File: src/rtl/bcd_disp_pkg.sv
`default_nettype none
// ============================================================================
// Module   : bcd_disp_pkg
// Purpose  : Shared types, constants and constant functions for the scanned
//            BCD display path.
// Revision : 1.0 - initial release
// ============================================================================
package bcd_disp_pkg;

    typedef enum logic [1:0] {
        IDLE   = 2'd0,
        CONV   = 2'd1,
        COMMIT = 2'd2
    } state_t;

    // Segment patterns are listed a..g, MSB = segment a, active-low
    localparam logic [6:0] SEG_OFF  = 7'b1111111;
    localparam logic [6:0] SEG_ZERO = 7'b0000001;

    function automatic logic [63:0] pow10(input int n);
        logic [63:0] r;
        r = 64'd1;
        for (int i = 0; i < n; i++) begin
            r = r * 64'd10;
        end
        return r;
    endfunction

    function automatic int clog2(input int v);
        int r;
        r = 0;
        for (int i = 0; i < 31; i++) begin
            if ((1 << i) < v) begin
                r = i + 1;
            end
        end
        return r;
    endfunction

endpackage
`default_nettype wire

File: src/rtl/bcd_scan_display_bcd_module.sv
`default_nettype none
// ============================================================================
// Module   : BCD_module
// Purpose  : 4-bit BCD to active-low 7-segment decoder (a..g); non-decimal
//            codes turn every segment off.
// Revision : 1.0 - initial release
// ============================================================================
module BCD_module
    import bcd_disp_pkg::*;
(
    input  logic [3:0] i_bcd,
    output logic [0:6] o_seg
);

    always_comb begin
        o_seg = SEG_OFF;
        case (i_bcd)
            4'd0:    o_seg = SEG_ZERO;
            4'd1:    o_seg = 7'b1001111;
            4'd2:    o_seg = 7'b0010010;
            4'd3:    o_seg = 7'b0000110;
            4'd4:    o_seg = 7'b1001100;
            4'd5:    o_seg = 7'b0100100;
            4'd6:    o_seg = 7'b0100000;
            4'd7:    o_seg = 7'b0001111;
            4'd8:    o_seg = 7'b0000000;
            4'd9:    o_seg = 7'b0000100;
            default: o_seg = SEG_OFF;
        endcase
    end

endmodule
`default_nettype wire

File: src/rtl/bcd_scan_display.sv
`default_nettype none
// ============================================================================
// Module   : bcd_scan_display
// Purpose  : Iterative binary-to-BCD converter feeding a time-multiplexed
//            common-anode 7-segment bank with leading-zero blanking.
// Revision : 1.0 - initial release
// ============================================================================
module bcd_scan_display
    import bcd_disp_pkg::*;
#(
    parameter int N_in        = 14,
    parameter int N_digits    = 4,
    parameter int N_out       = 7,
    parameter int REFRESH_DIV = 50000
) (
    input  logic                clk,
    input  logic                rst_n,
    input  logic [N_in-1:0]     bin_in,
    input  logic                load,
    input  logic                blank_lz,
    output logic                busy,
    output logic                done,
    output logic                overflow,
    output logic [0:N_out-1]    seg,
    output logic [N_digits-1:0] an
);

    localparam int c_BCD_W = 4 * N_digits + 4;
    localparam int c_CNT_W = clog2(N_in + 1);
    localparam int c_REF_W = clog2(REFRESH_DIV);
    localparam int c_IDX_W = (N_digits > 1) ? clog2(N_digits) : 1;

    localparam logic [63:0]             c_MAX_VAL   = pow10(N_digits) - 64'd1;
    localparam logic [c_CNT_W-1:0]      c_LAST_BIT  = c_CNT_W'(N_in - 1);
    localparam logic [c_REF_W-1:0]      c_LAST_REF  = c_REF_W'(REFRESH_DIV - 1);
    localparam logic [c_IDX_W-1:0]      c_LAST_IDX  = c_IDX_W'(N_digits - 1);
    localparam logic [N_digits-1:0]     c_AN_UNIT   = N_digits'(1);
    localparam logic [4*N_digits-1:0]   c_ALL_NINES = {N_digits{4'd9}};

    state_t                 r_state, w_state_next;
    logic [N_in-1:0]        r_shift;
    logic [c_BCD_W-1:0]     r_bcd, w_adj, w_bcd_next;
    logic [c_CNT_W-1:0]     r_bit_cnt;
    logic                   r_ovf_pend, r_ovf;
    logic                   w_bin_ovf, w_ovf_now;
    logic [4*N_digits-1:0]  r_digits;

    logic [c_REF_W-1:0]     r_ref;
    logic [c_IDX_W-1:0]     r_idx, w_idx_next;
    logic [N_digits-1:0]    r_an;
    logic [0:N_out-1]       r_seg, w_seg_lit, w_seg_zero, w_seg_next;
    logic [0:6]             w_seg_dec;
    logic [3:0]             w_digit [N_digits];
    logic [N_digits-1:0]    w_zero_from;
    logic                   w_run, w_blank;

    // ---------------- conversion engine ----------------
    always_ff @(posedge clk or negedge rst_n) begin
        if (!rst_n) begin
            r_state <= IDLE;
        end else begin
            r_state <= w_state_next;
        end
    end

    always_comb begin
        w_state_next = r_state;
        busy         = 1'b0;
        done         = 1'b0;
        case (r_state)
            IDLE: begin
                if (load) w_state_next = CONV;
            end
            CONV: begin
                busy = 1'b1;
                if (r_bit_cnt == c_LAST_BIT) w_state_next = COMMIT;
            end
            COMMIT: begin
                busy         = 1'b1;
                done         = 1'b1;
                w_state_next = IDLE;
            end
            default: w_state_next = IDLE;
        endcase
    end

    for (genvar j = 0; j < N_digits + 1; j++) begin : g_add3
        assign w_adj[4*j +: 4] = (r_bcd[4*j +: 4] >= 4'd5) ? r_bcd[4*j +: 4] + 4'd3
                                                            : r_bcd[4*j +: 4];
    end

    assign w_bcd_next = {w_adj[c_BCD_W-2:0], r_shift[N_in-1]};
    assign w_bin_ovf  = (64'(bin_in) > c_MAX_VAL);
    // A set bit leaving the guard nibble can only mean the value is out of range
    assign w_ovf_now  = r_ovf_pend | w_adj[c_BCD_W-1];

    always_ff @(posedge clk or negedge rst_n) begin
        if (!rst_n) begin
            r_shift    <= '0;
            r_bcd      <= '0;
            r_bit_cnt  <= '0;
            r_ovf_pend <= 1'b0;
            r_digits   <= '0;
            r_ovf      <= 1'b0;
        end else begin
            case (r_state)
                IDLE: begin
                    if (load) begin
                        r_shift    <= bin_in;
                        r_bcd      <= '0;
                        r_bit_cnt  <= '0;
                        r_ovf_pend <= w_bin_ovf;
                    end
                end
                CONV: begin
                    r_shift    <= r_shift << 1;
                    r_bcd      <= w_bcd_next;
                    r_bit_cnt  <= r_bit_cnt + c_CNT_W'(1);
                    r_ovf_pend <= w_ovf_now;
                    // Digits land on the final shift so done coincides with them
                    if (r_bit_cnt == c_LAST_BIT) begin
                        r_digits <= w_ovf_now ? c_ALL_NINES : w_bcd_next[4*N_digits-1:0];
                        r_ovf    <= w_ovf_now;
                    end
                end
                default: ;
            endcase
        end
    end

    assign overflow = r_ovf;

    // ---------------- display scanner ----------------
    for (genvar i = 0; i < N_digits; i++) begin : g_digit
        assign w_digit[i] = r_digits[4*i +: 4];
    end

    always_comb begin
        w_zero_from = '0;
        w_run       = 1'b1;
        for (int i = N_digits - 1; i >= 0; i--) begin
            w_run          = w_run & (r_digits[4*i +: 4] == 4'd0);
            w_zero_from[i] = w_run;
        end
    end

    assign w_idx_next = (r_idx == c_LAST_IDX) ? '0 : r_idx + c_IDX_W'(1);
    assign w_blank    = blank_lz && (w_idx_next != '0) && w_zero_from[w_idx_next];

    BCD_module u_dec (
        .i_bcd (w_digit[w_idx_next]),
        .o_seg (w_seg_dec)
    );

    for (genvar i = 0; i < N_out; i++) begin : g_seg_bits
        if (i < 7) begin : g_lit
            assign w_seg_lit[i]  = w_seg_dec[i];
            assign w_seg_zero[i] = SEG_ZERO[6-i];
        end else begin : g_pad
            assign w_seg_lit[i]  = 1'b1;
            assign w_seg_zero[i] = 1'b1;
        end
    end

    assign w_seg_next = w_blank ? '1 : w_seg_lit;

    // Segments are decoded for the upcoming index so seg and an move together
    always_ff @(posedge clk or negedge rst_n) begin
        if (!rst_n) begin
            r_ref <= '0;
            r_idx <= '0;
            r_an  <= ~c_AN_UNIT;
            r_seg <= w_seg_zero;
        end else if (r_ref == c_LAST_REF) begin
            r_ref <= '0;
            r_idx <= w_idx_next;
            r_an  <= ~(c_AN_UNIT << w_idx_next);
            r_seg <= w_seg_next;
        end else begin
            r_ref <= r_ref + c_REF_W'(1);
        end
    end

    assign an  = r_an;
    assign seg = r_seg;

endmodule
`default_nettype wire

File: config.mk
export PLATFORM = asap7
export DESIGN_NAME = bcd_scan_display
export DESIGN_NICKNAME = d
export VERILOG_FILES = /design/src/rtl/bcd_disp_pkg.sv /design/src/rtl/bcd_scan_display_bcd_module.sv /design/src/rtl/bcd_scan_display.sv
export SDC_FILE = /design/constraint.sdc
export NUM_CORES = 1
export LEC_CHECK = 0
export BUFFER_PORTS_ARGS = -buffer_cell BUFx2_ASAP7_75t_R
export CAP_MARGIN = 15
export CORE_UTILIZATION = 56
export CORNER = WC
export CTS_BUF_LIST = BUFx4_ASAP7_75t_R
export CTS_CLUSTER_SIZE = 30
export DETAILED_ROUTE_END_ITERATION = 6
export HOLD_SLACK_MARGIN = 12.0
export PLACE_DENSITY = 0.79
export SLEW_MARGIN = 40
export SYNTH_ARGS = -nofsm -noshare
export SYNTH_HDL_FRONTEND = slang
export SYNTH_SLANG_ARGS = --single-unit
File: constraint.sdc
# times in ps, capacitances in fF
create_clock -name clk -period 500 [get_ports clk]
set_clock_uncertainty 10 [all_clocks]
set_input_delay 150 -clock clk [delete_from_list [all_inputs] [get_ports clk]]
set_output_delay 150 -clock clk [all_outputs]
set_load 5 [all_outputs]
==> results of run 1 <==
## cells in the mapped netlist, drive strengths merged
| cell | n | share of area |
|---|---|---|
| AND2 | 13 | 0.018 |
| AND3 | 13 | 0.017 |
| AND4 | 6 | 0.0090 |
| AO21 | 31 | 0.040 |
| AO22 | 7 | 0.013 |
| AO32 | 7 | 0.012 |
| AOI21 | 16 | 0.027 |
| AOI211 | 1 | 0.0026 |
| AOI22 | 5 | 0.011 |
| BUF | 27 | 0.029 |
| DFFASRHQN | 87 | 0.48 |
| INV | 52 | 0.033 |
| MAJ | 1 | 0.0019 |
| NAND2 | 48 | 0.062 |
| NAND3 | 1 | 0.0024 |
| NOR2 | 10 | 0.013 |
| OA21 | 16 | 0.024 |
| OA211 | 25 | 0.043 |
| OA22 | 1 | 0.0021 |
| OAI21 | 9 | 0.015 |
| OAI22 | 22 | 0.047 |
| OR2 | 7 | 0.0090 |
| OR3 | 15 | 0.019 |
| OR4 | 9 | 0.013 |
| OR5 | 4 | 0.0068 |
| TIEHI | 1 | 0.00064 |
| XNOR2 | 12 | 0.028 |
| XOR2 | 7 | 0.016 |
## flip-flops by register name, indices dropped and copies added (netlist names)
name        flops
r_ref          16
r_idx           2
seg             7
r_bcd          20
r_shift        14
r_bit_cnt       4
r_digits       16
overflow        1
r_state         2
an              4
r_ovf_pend      1
## layer usage
metal / GRT usage / wire length, um
M2: 0.1917 / 416
M3: 0.1854 / 601
M4: 0.02905 / 96
M5: 0.01942 / 15
M6: 0 / 0
M7: 0 / 0
## through the flow
stage | util | power [mW] | worst slack (ps) | hold WS (ps) | TNS (ps)
global route | 0.6659 | 0.7062 | -1.085 | 55.74 | -2.600
CTS | 0.6642 | 0.6757 | 4.531 | 58.80 | 0
finish | 0.6659 | 0.6785 | 5.650 | 59.99 | 0
floorplan | - | 0.5511 | -28.16 | 69.04 | -28.16
detailed placement | 0.6495 | 0.5907 | 23.84 | 73.10 | 0
global placement | 0.6495 | 0.5826 | 32.74 | 71.87 | 0
## how the worst min path moves through the flow
stage	cells after the start	to	from
after floorplan	1	r_shift[12]	r_shift[12]
after global placement	1	r_shift[8]	r_shift[8]
after detailed placement	1	r_shift[6]	r_shift[6]
after CTS	1	seg[1]	rst_n
after global routing	1	seg[1]	rst_n
final	1	seg[1]	rst_n
## kinds of logic after synthesis
kind of cell,after synthesis,synth area share
compound gates,140,0.2371
fa+ha+maj,1,0.001924
simple gates,126,0.1693
xor+xnor,19,0.04469
other cells,1,0.0006414
flops,87,0.4836
buf+inv,79,0.06265
## layout make-up
type	instances	area share
well taps	80	0.02959
inverters	52	0.02904
clock inverters	5	0.004254
flip-flops and latches	87	0.4183
multi-input cells	286	0.3926
tie cells	87	0.04827
repair buffers	63	0.06492
clock buffers	10	0.01295
## report_power, final
group	switching (mW)	internal (mW)	total (mW)
clock	0.0519	0.0308	0.0828
sequential	0.0552	0.204	0.260
combinational	0.164	0.171	0.336
total	0.272	0.406	0.679
## repair_timing
action	CTS	global route
setup endpoints to repair	1	10
resized for setup	3	5
gates cloned	0	0
pin swaps	0	1
setup buffers	4	1
## placed cells by master (no fill, tap or decap), types with 2 or more instances in the layout
| cell | count |
|---|---|
| DFFASRHQNx1 | 87 |
| TIEHIx1 | 87 |
| BUFx2 | 54 |
| INVx1 | 51 |
| NAND2x1 | 47 |
| AO21x1 | 31 |
| OA211x2 | 25 |
| OAI22x1 | 22 |
| OA21x2 | 16 |
| AOI21x1 | 16 |
| OR3x1 | 15 |
| AND3x1 | 13 |
| XNOR2x2 | 12 |
| AND2x2 | 11 |
| BUFx4 | 11 |
| NOR2x1 | 10 |
| OR4x1 | 9 |
| OAI21x1 | 9 |
| OR2x2 | 7 |
| XOR2x2 | 7 |
| AO22x1 | 7 |
| AO32x1 | 7 |
| AND4x1 | 6 |
| AOI22x1 | 5 |
| OR5x1 | 4 |
| INVx2 | 4 |
| BUFx6f | 4 |
| AND2x4 | 2 |
| BUFx3 | 2 |
==> flow_summary.toml, run 1 <==
[layout]
fillers = 613
n_antenna_cell = 0
syn_to_final_growth_pct = 15.61
seq_area_sq_um = 32.98
nets = 604
multi_input_area_sq_um = 30.95
final_area_sq_um = 78.83
instances_no_fill = 670
drive_gt1_frac = 0.2746

[global_routing]
grt_use_total = 0.08699
grt_overflow_total = 0
grt_pass1_wl_um = 1916
grt_max_degree = 42
grt_pass1_vias = 4195

[place]
hpwl_um = 841
place_inst = 650
io_buffers = 31
place_congestion = 0.5248
placed_area_sq_um = 76.89

[logic_synthesis]
synth.distinct_cells = 31
ys_seq_area_frac = 0.4836
synth-seq-cells = 87
syn_area_per_cell_sq_um = 0.1505
syn_inst = 453
yosys_warnings = 1
synthesis.area_sq_um = 68.19

[setup_path]
crit_path_top_delay_cell = "DFFASRHQNx1"
cp_top_family = "buffers and inverters"
required_ps = 552
crit_chain = "BUFx3 > BUFx2 > BUFx5 > NAND2x1 > BUFx10 > NAND2x1 > OA211x2 > AOI21x1"
cp_num_buf_inv = 4
slowest_delay_ps = 109
path_common_cell = "NAND2x1"
ff2ff_path_depth = 8
cp.depth = 8
r2r_slack_ps = 6
r2r-start = "r_state[1]"
regToRegEndpoint = "r_shift[8]"
path_class = "register to register"
endpoint_kind = "register"
critPathLaunchType = "register"
critPathLaunch = "r_state[1]"
timing.critical_path.to = "r_shift[8]"
path_max_fanout = 28
crit_arrival_ps = 546

[clocking]
holdBufCountCts = 0
htreeDepth = 3
cts_sinks = 87
cts_buffers = 9
cts_tree = "built"
cts_buffer_depth = 2
cts-root-buf = "BUFx4"
path_clk_slew_ps = 38
clk_latency_ps = 95

[floorplanning]
die_w_um = 13.03
start_util = 0.5760
core_area_sq_um = 118.4
num_rows = 40
chipHeight_um = 13.03
io_pins = 32
die_area_sq_um = 169.9

[flow_run]
maxCapViolations = 0

[drt]
first_iter_violations = 99
via_per_inst = 6.655
drt_wl_total_um = 1129
ant_nets = 0
route.detailed.drc = 0
wl_per_cell_um = 1.685
first_pass_iters = 4
vias = 4459

[pwr]
power-per-cell-area_nw_per_um2 = 8607
leakage_nw = 781.7
irDropWorstVdd_uv = 3657

[timing]
setup_violations = 0
min_period_ps = 494.4
finalHoldViolCount = 0
drv_slew = 0
tightest_slew_ps = 166.4
fin_crit_sh = 0.9887
relSlewSlack = 0.4799
fmax_mhz = 2023

[status]
status = "completed"

[worst_hold_path]
hold_path.class = "primary input to async pin"
Power figures use the tool's default switching activity.
==> run 2, diff against run 1 <==
- REMOVE_ABC_BUFFERS: unset -> 1
- SETUP_SLACK_MARGIN: unset -> 5.0
==> run 2 against run 1 <==
Against the previous run: wire length up 4.0%; via count grew 4.1%; worst hold slack worse by 19 ps; worst setup slack better by 3.6 ps; total power increased by 1.6%; clock power grew 7.7%; non-clock buffer count rose by 10; critical path depth decreased by 4; fmax increased by 0.74%; critical path type is now register to primary output; die area unchanged.
==> flow_summary.toml, run 2 (same netlist as run 1, synthesis figures left out) <==
[setup_path]
ff2ff_path_depth = 6
path_max_fanout = 4
slowest_delay_ps = 108
path_class = "register to primary output"
cp_top_family = "flip-flops"
cp.depth = 4
required_ps = 340
r2r-start = "r_ref[9]"
endpoint_kind = "primary output"
cp_num_buf_inv = 2
critPathLaunchType = "register"
crit_arrival_ps = 331
timing.critical_path.to = "busy"
regToRegEndpoint = "an[0]"
crit_chain = "INVx2 > NOR2x1 > OR2x2 > BUFx6f"
r2r_slack_ps = 13
crit_path_top_delay_cell = "DFFASRHQNx1"
critPathLaunch = "r_state[0]"

[place]
io_buffers = 31
dp_slack_ps = 19.59
place_congestion = 0.5509
place_inst = 653
hpwl_um = 849.6

[drt]
vias = 4640
wl_per_cell_um = 1.726
first_pass_iters = 3
first_iter_violations = 83
via_per_inst = 6.824
drt_wl_total_um = 1174
route.detailed.drc = 0
ant_nets = 0

[worst_hold_path]
hold_path.class = "primary input to async pin"

[layout]
largest_register_ffs = 20
finish.utilization = 0.6780
n_antenna_cell = 0
reg.largest.list = "r_bcd x20, r_digits x16, r_ref x16"
instances_no_fill = 680
drive_gt1_frac = 0.2917
nets = 614
final_cell_mix = "DFFASRHQNx1 (87), TIEHIx1 (87), BUFx2 (59)"
syn_to_final_growth_pct = 17.70
regMostFlops = "r_bcd"

[global_routing]
grt.busiest_layer = "M2"
m4_usage = 0.03452
grt_overflow_total = 0
grt_pass1_vias = 4351
grt_use_total = 0.08902
grt_use_m3 = 0.1913
gr-usage-m2 = 0.1913
grt_max_degree = 52
grt_pass1_wl_um = 1977

[clocking]
cts_tree = "built"
cts-root-buf = "BUFx4"
path_clk_slew_ps = 42
cts_sinks = 87
htreeDepth = 3
clk_latency_ps = 98
holdBufCountCts = 0
cts_buffers = 9
cts_buffer_depth = 2

[timing]
relSlewSlack = 0.5288
finalHoldViolCount = 0
rsz0062_at_grt = "yes"
setup_violations = 0
setup_ws_ps = 9.295
tightest_slew_ps = 150.8
fmax_mhz = 2038
min_period_ps = 490.7
fin_crit_sh = 0.9814
drv_slew = 0

[floorplanning]
core_area_sq_um = 118.4
num_rows = 40
chipHeight_um = 13.03
die_w_um = 13.03
start_util = 0.5760
io_pins = 32
die_area_sq_um = 169.9

[pwr]
power-per-cell-area_nw_per_um2 = 8586
irDropWorstVdd_uv = 4000
leakage_nw = 816.0

[status]
status = "completed"

[flow_run]
maxCapViolations = 0
## run 2: cell count changes in the layout (fill, tap and decap cells not counted), moves of 2 or more
cell     change
INVx2        -3
BUFx3        +4
NAND2x1      -2
BUFx2        +5
INVx5        +2
NAND2x2      +2
BUFx12f      +2
## run 2: metal layers
layer,part of all wire,vias to the layer above,routed length (um)
M1,-,1767,-
M2,0.35,2591,413
M3,0.54,262,632
M4,0.096,20,113
M5,0.013,0,15
M6,0,0,0
M7,0,-,0
## run 2: timing repair
item / 4_1_cts / 5_1_grt
endpoints found under the setup margin: 2 / 14
resized for setup: 3 / 8
pin swaps: 1 / 3
setup buffers: 3 / 5
cloned: 0 / 0
## run 2: report_power, final
part | total, mW | internal (mW) | switching (mW)
sequential | 0.260 | 0.204 | 0.0558
clock | 0.0892 | 0.0310 | 0.0581
combinational | 0.340 | 0.173 | 0.167
total | 0.689 | 0.408 | 0.281
## run 2: layout make-up
class,instances,area [sq um]
fillers,577,38.13
flip-flops and latches,87,32.98
multi-input cells,286,31.13
repair buffers,73,6.240
tie cells,87,3.805
well taps,80,2.333
inverters,52,2.289
clock buffers,9,0.9185
clock inverters,6,0.5686
## run 2: through the flow
stage          TNS [ps]  cell area [sq um]  power [mW]  hold WS (ps)
5_1_grt          -7.275              80.26      0.7143         35.57
4_1_cts               0              78.86      0.6841         70.46
3_5_place_dp          0              77.07      0.5924         73.28
3_3_place_gp          0              77.07      0.5843         71.60
2_1_floorplan     -2481              69.95      0.5410         69.04
6_report              0              80.26      0.6892         40.86
## run 2: worst min path at each step
| stage | from | endpoint | slack (ps) | depth (start not counted) |
|---|---|---|---|---|
| 6_report | rst_n | an[2] | 41 | 1 |
| 5_1_grt | rst_n | r_idx[1] | 36 | 1 |
| 4_1_cts | bin_in[0] | r_shift[0] | 70 | 2 |
| 3_5_place_dp | r_shift[6] | r_shift[6] | 73 | 1 |
| 3_3_place_gp | r_shift[11] | r_shift[11] | 72 | 1 |
| 2_1_floorplan | r_shift[12] | r_shift[12] | 69 | 1 |
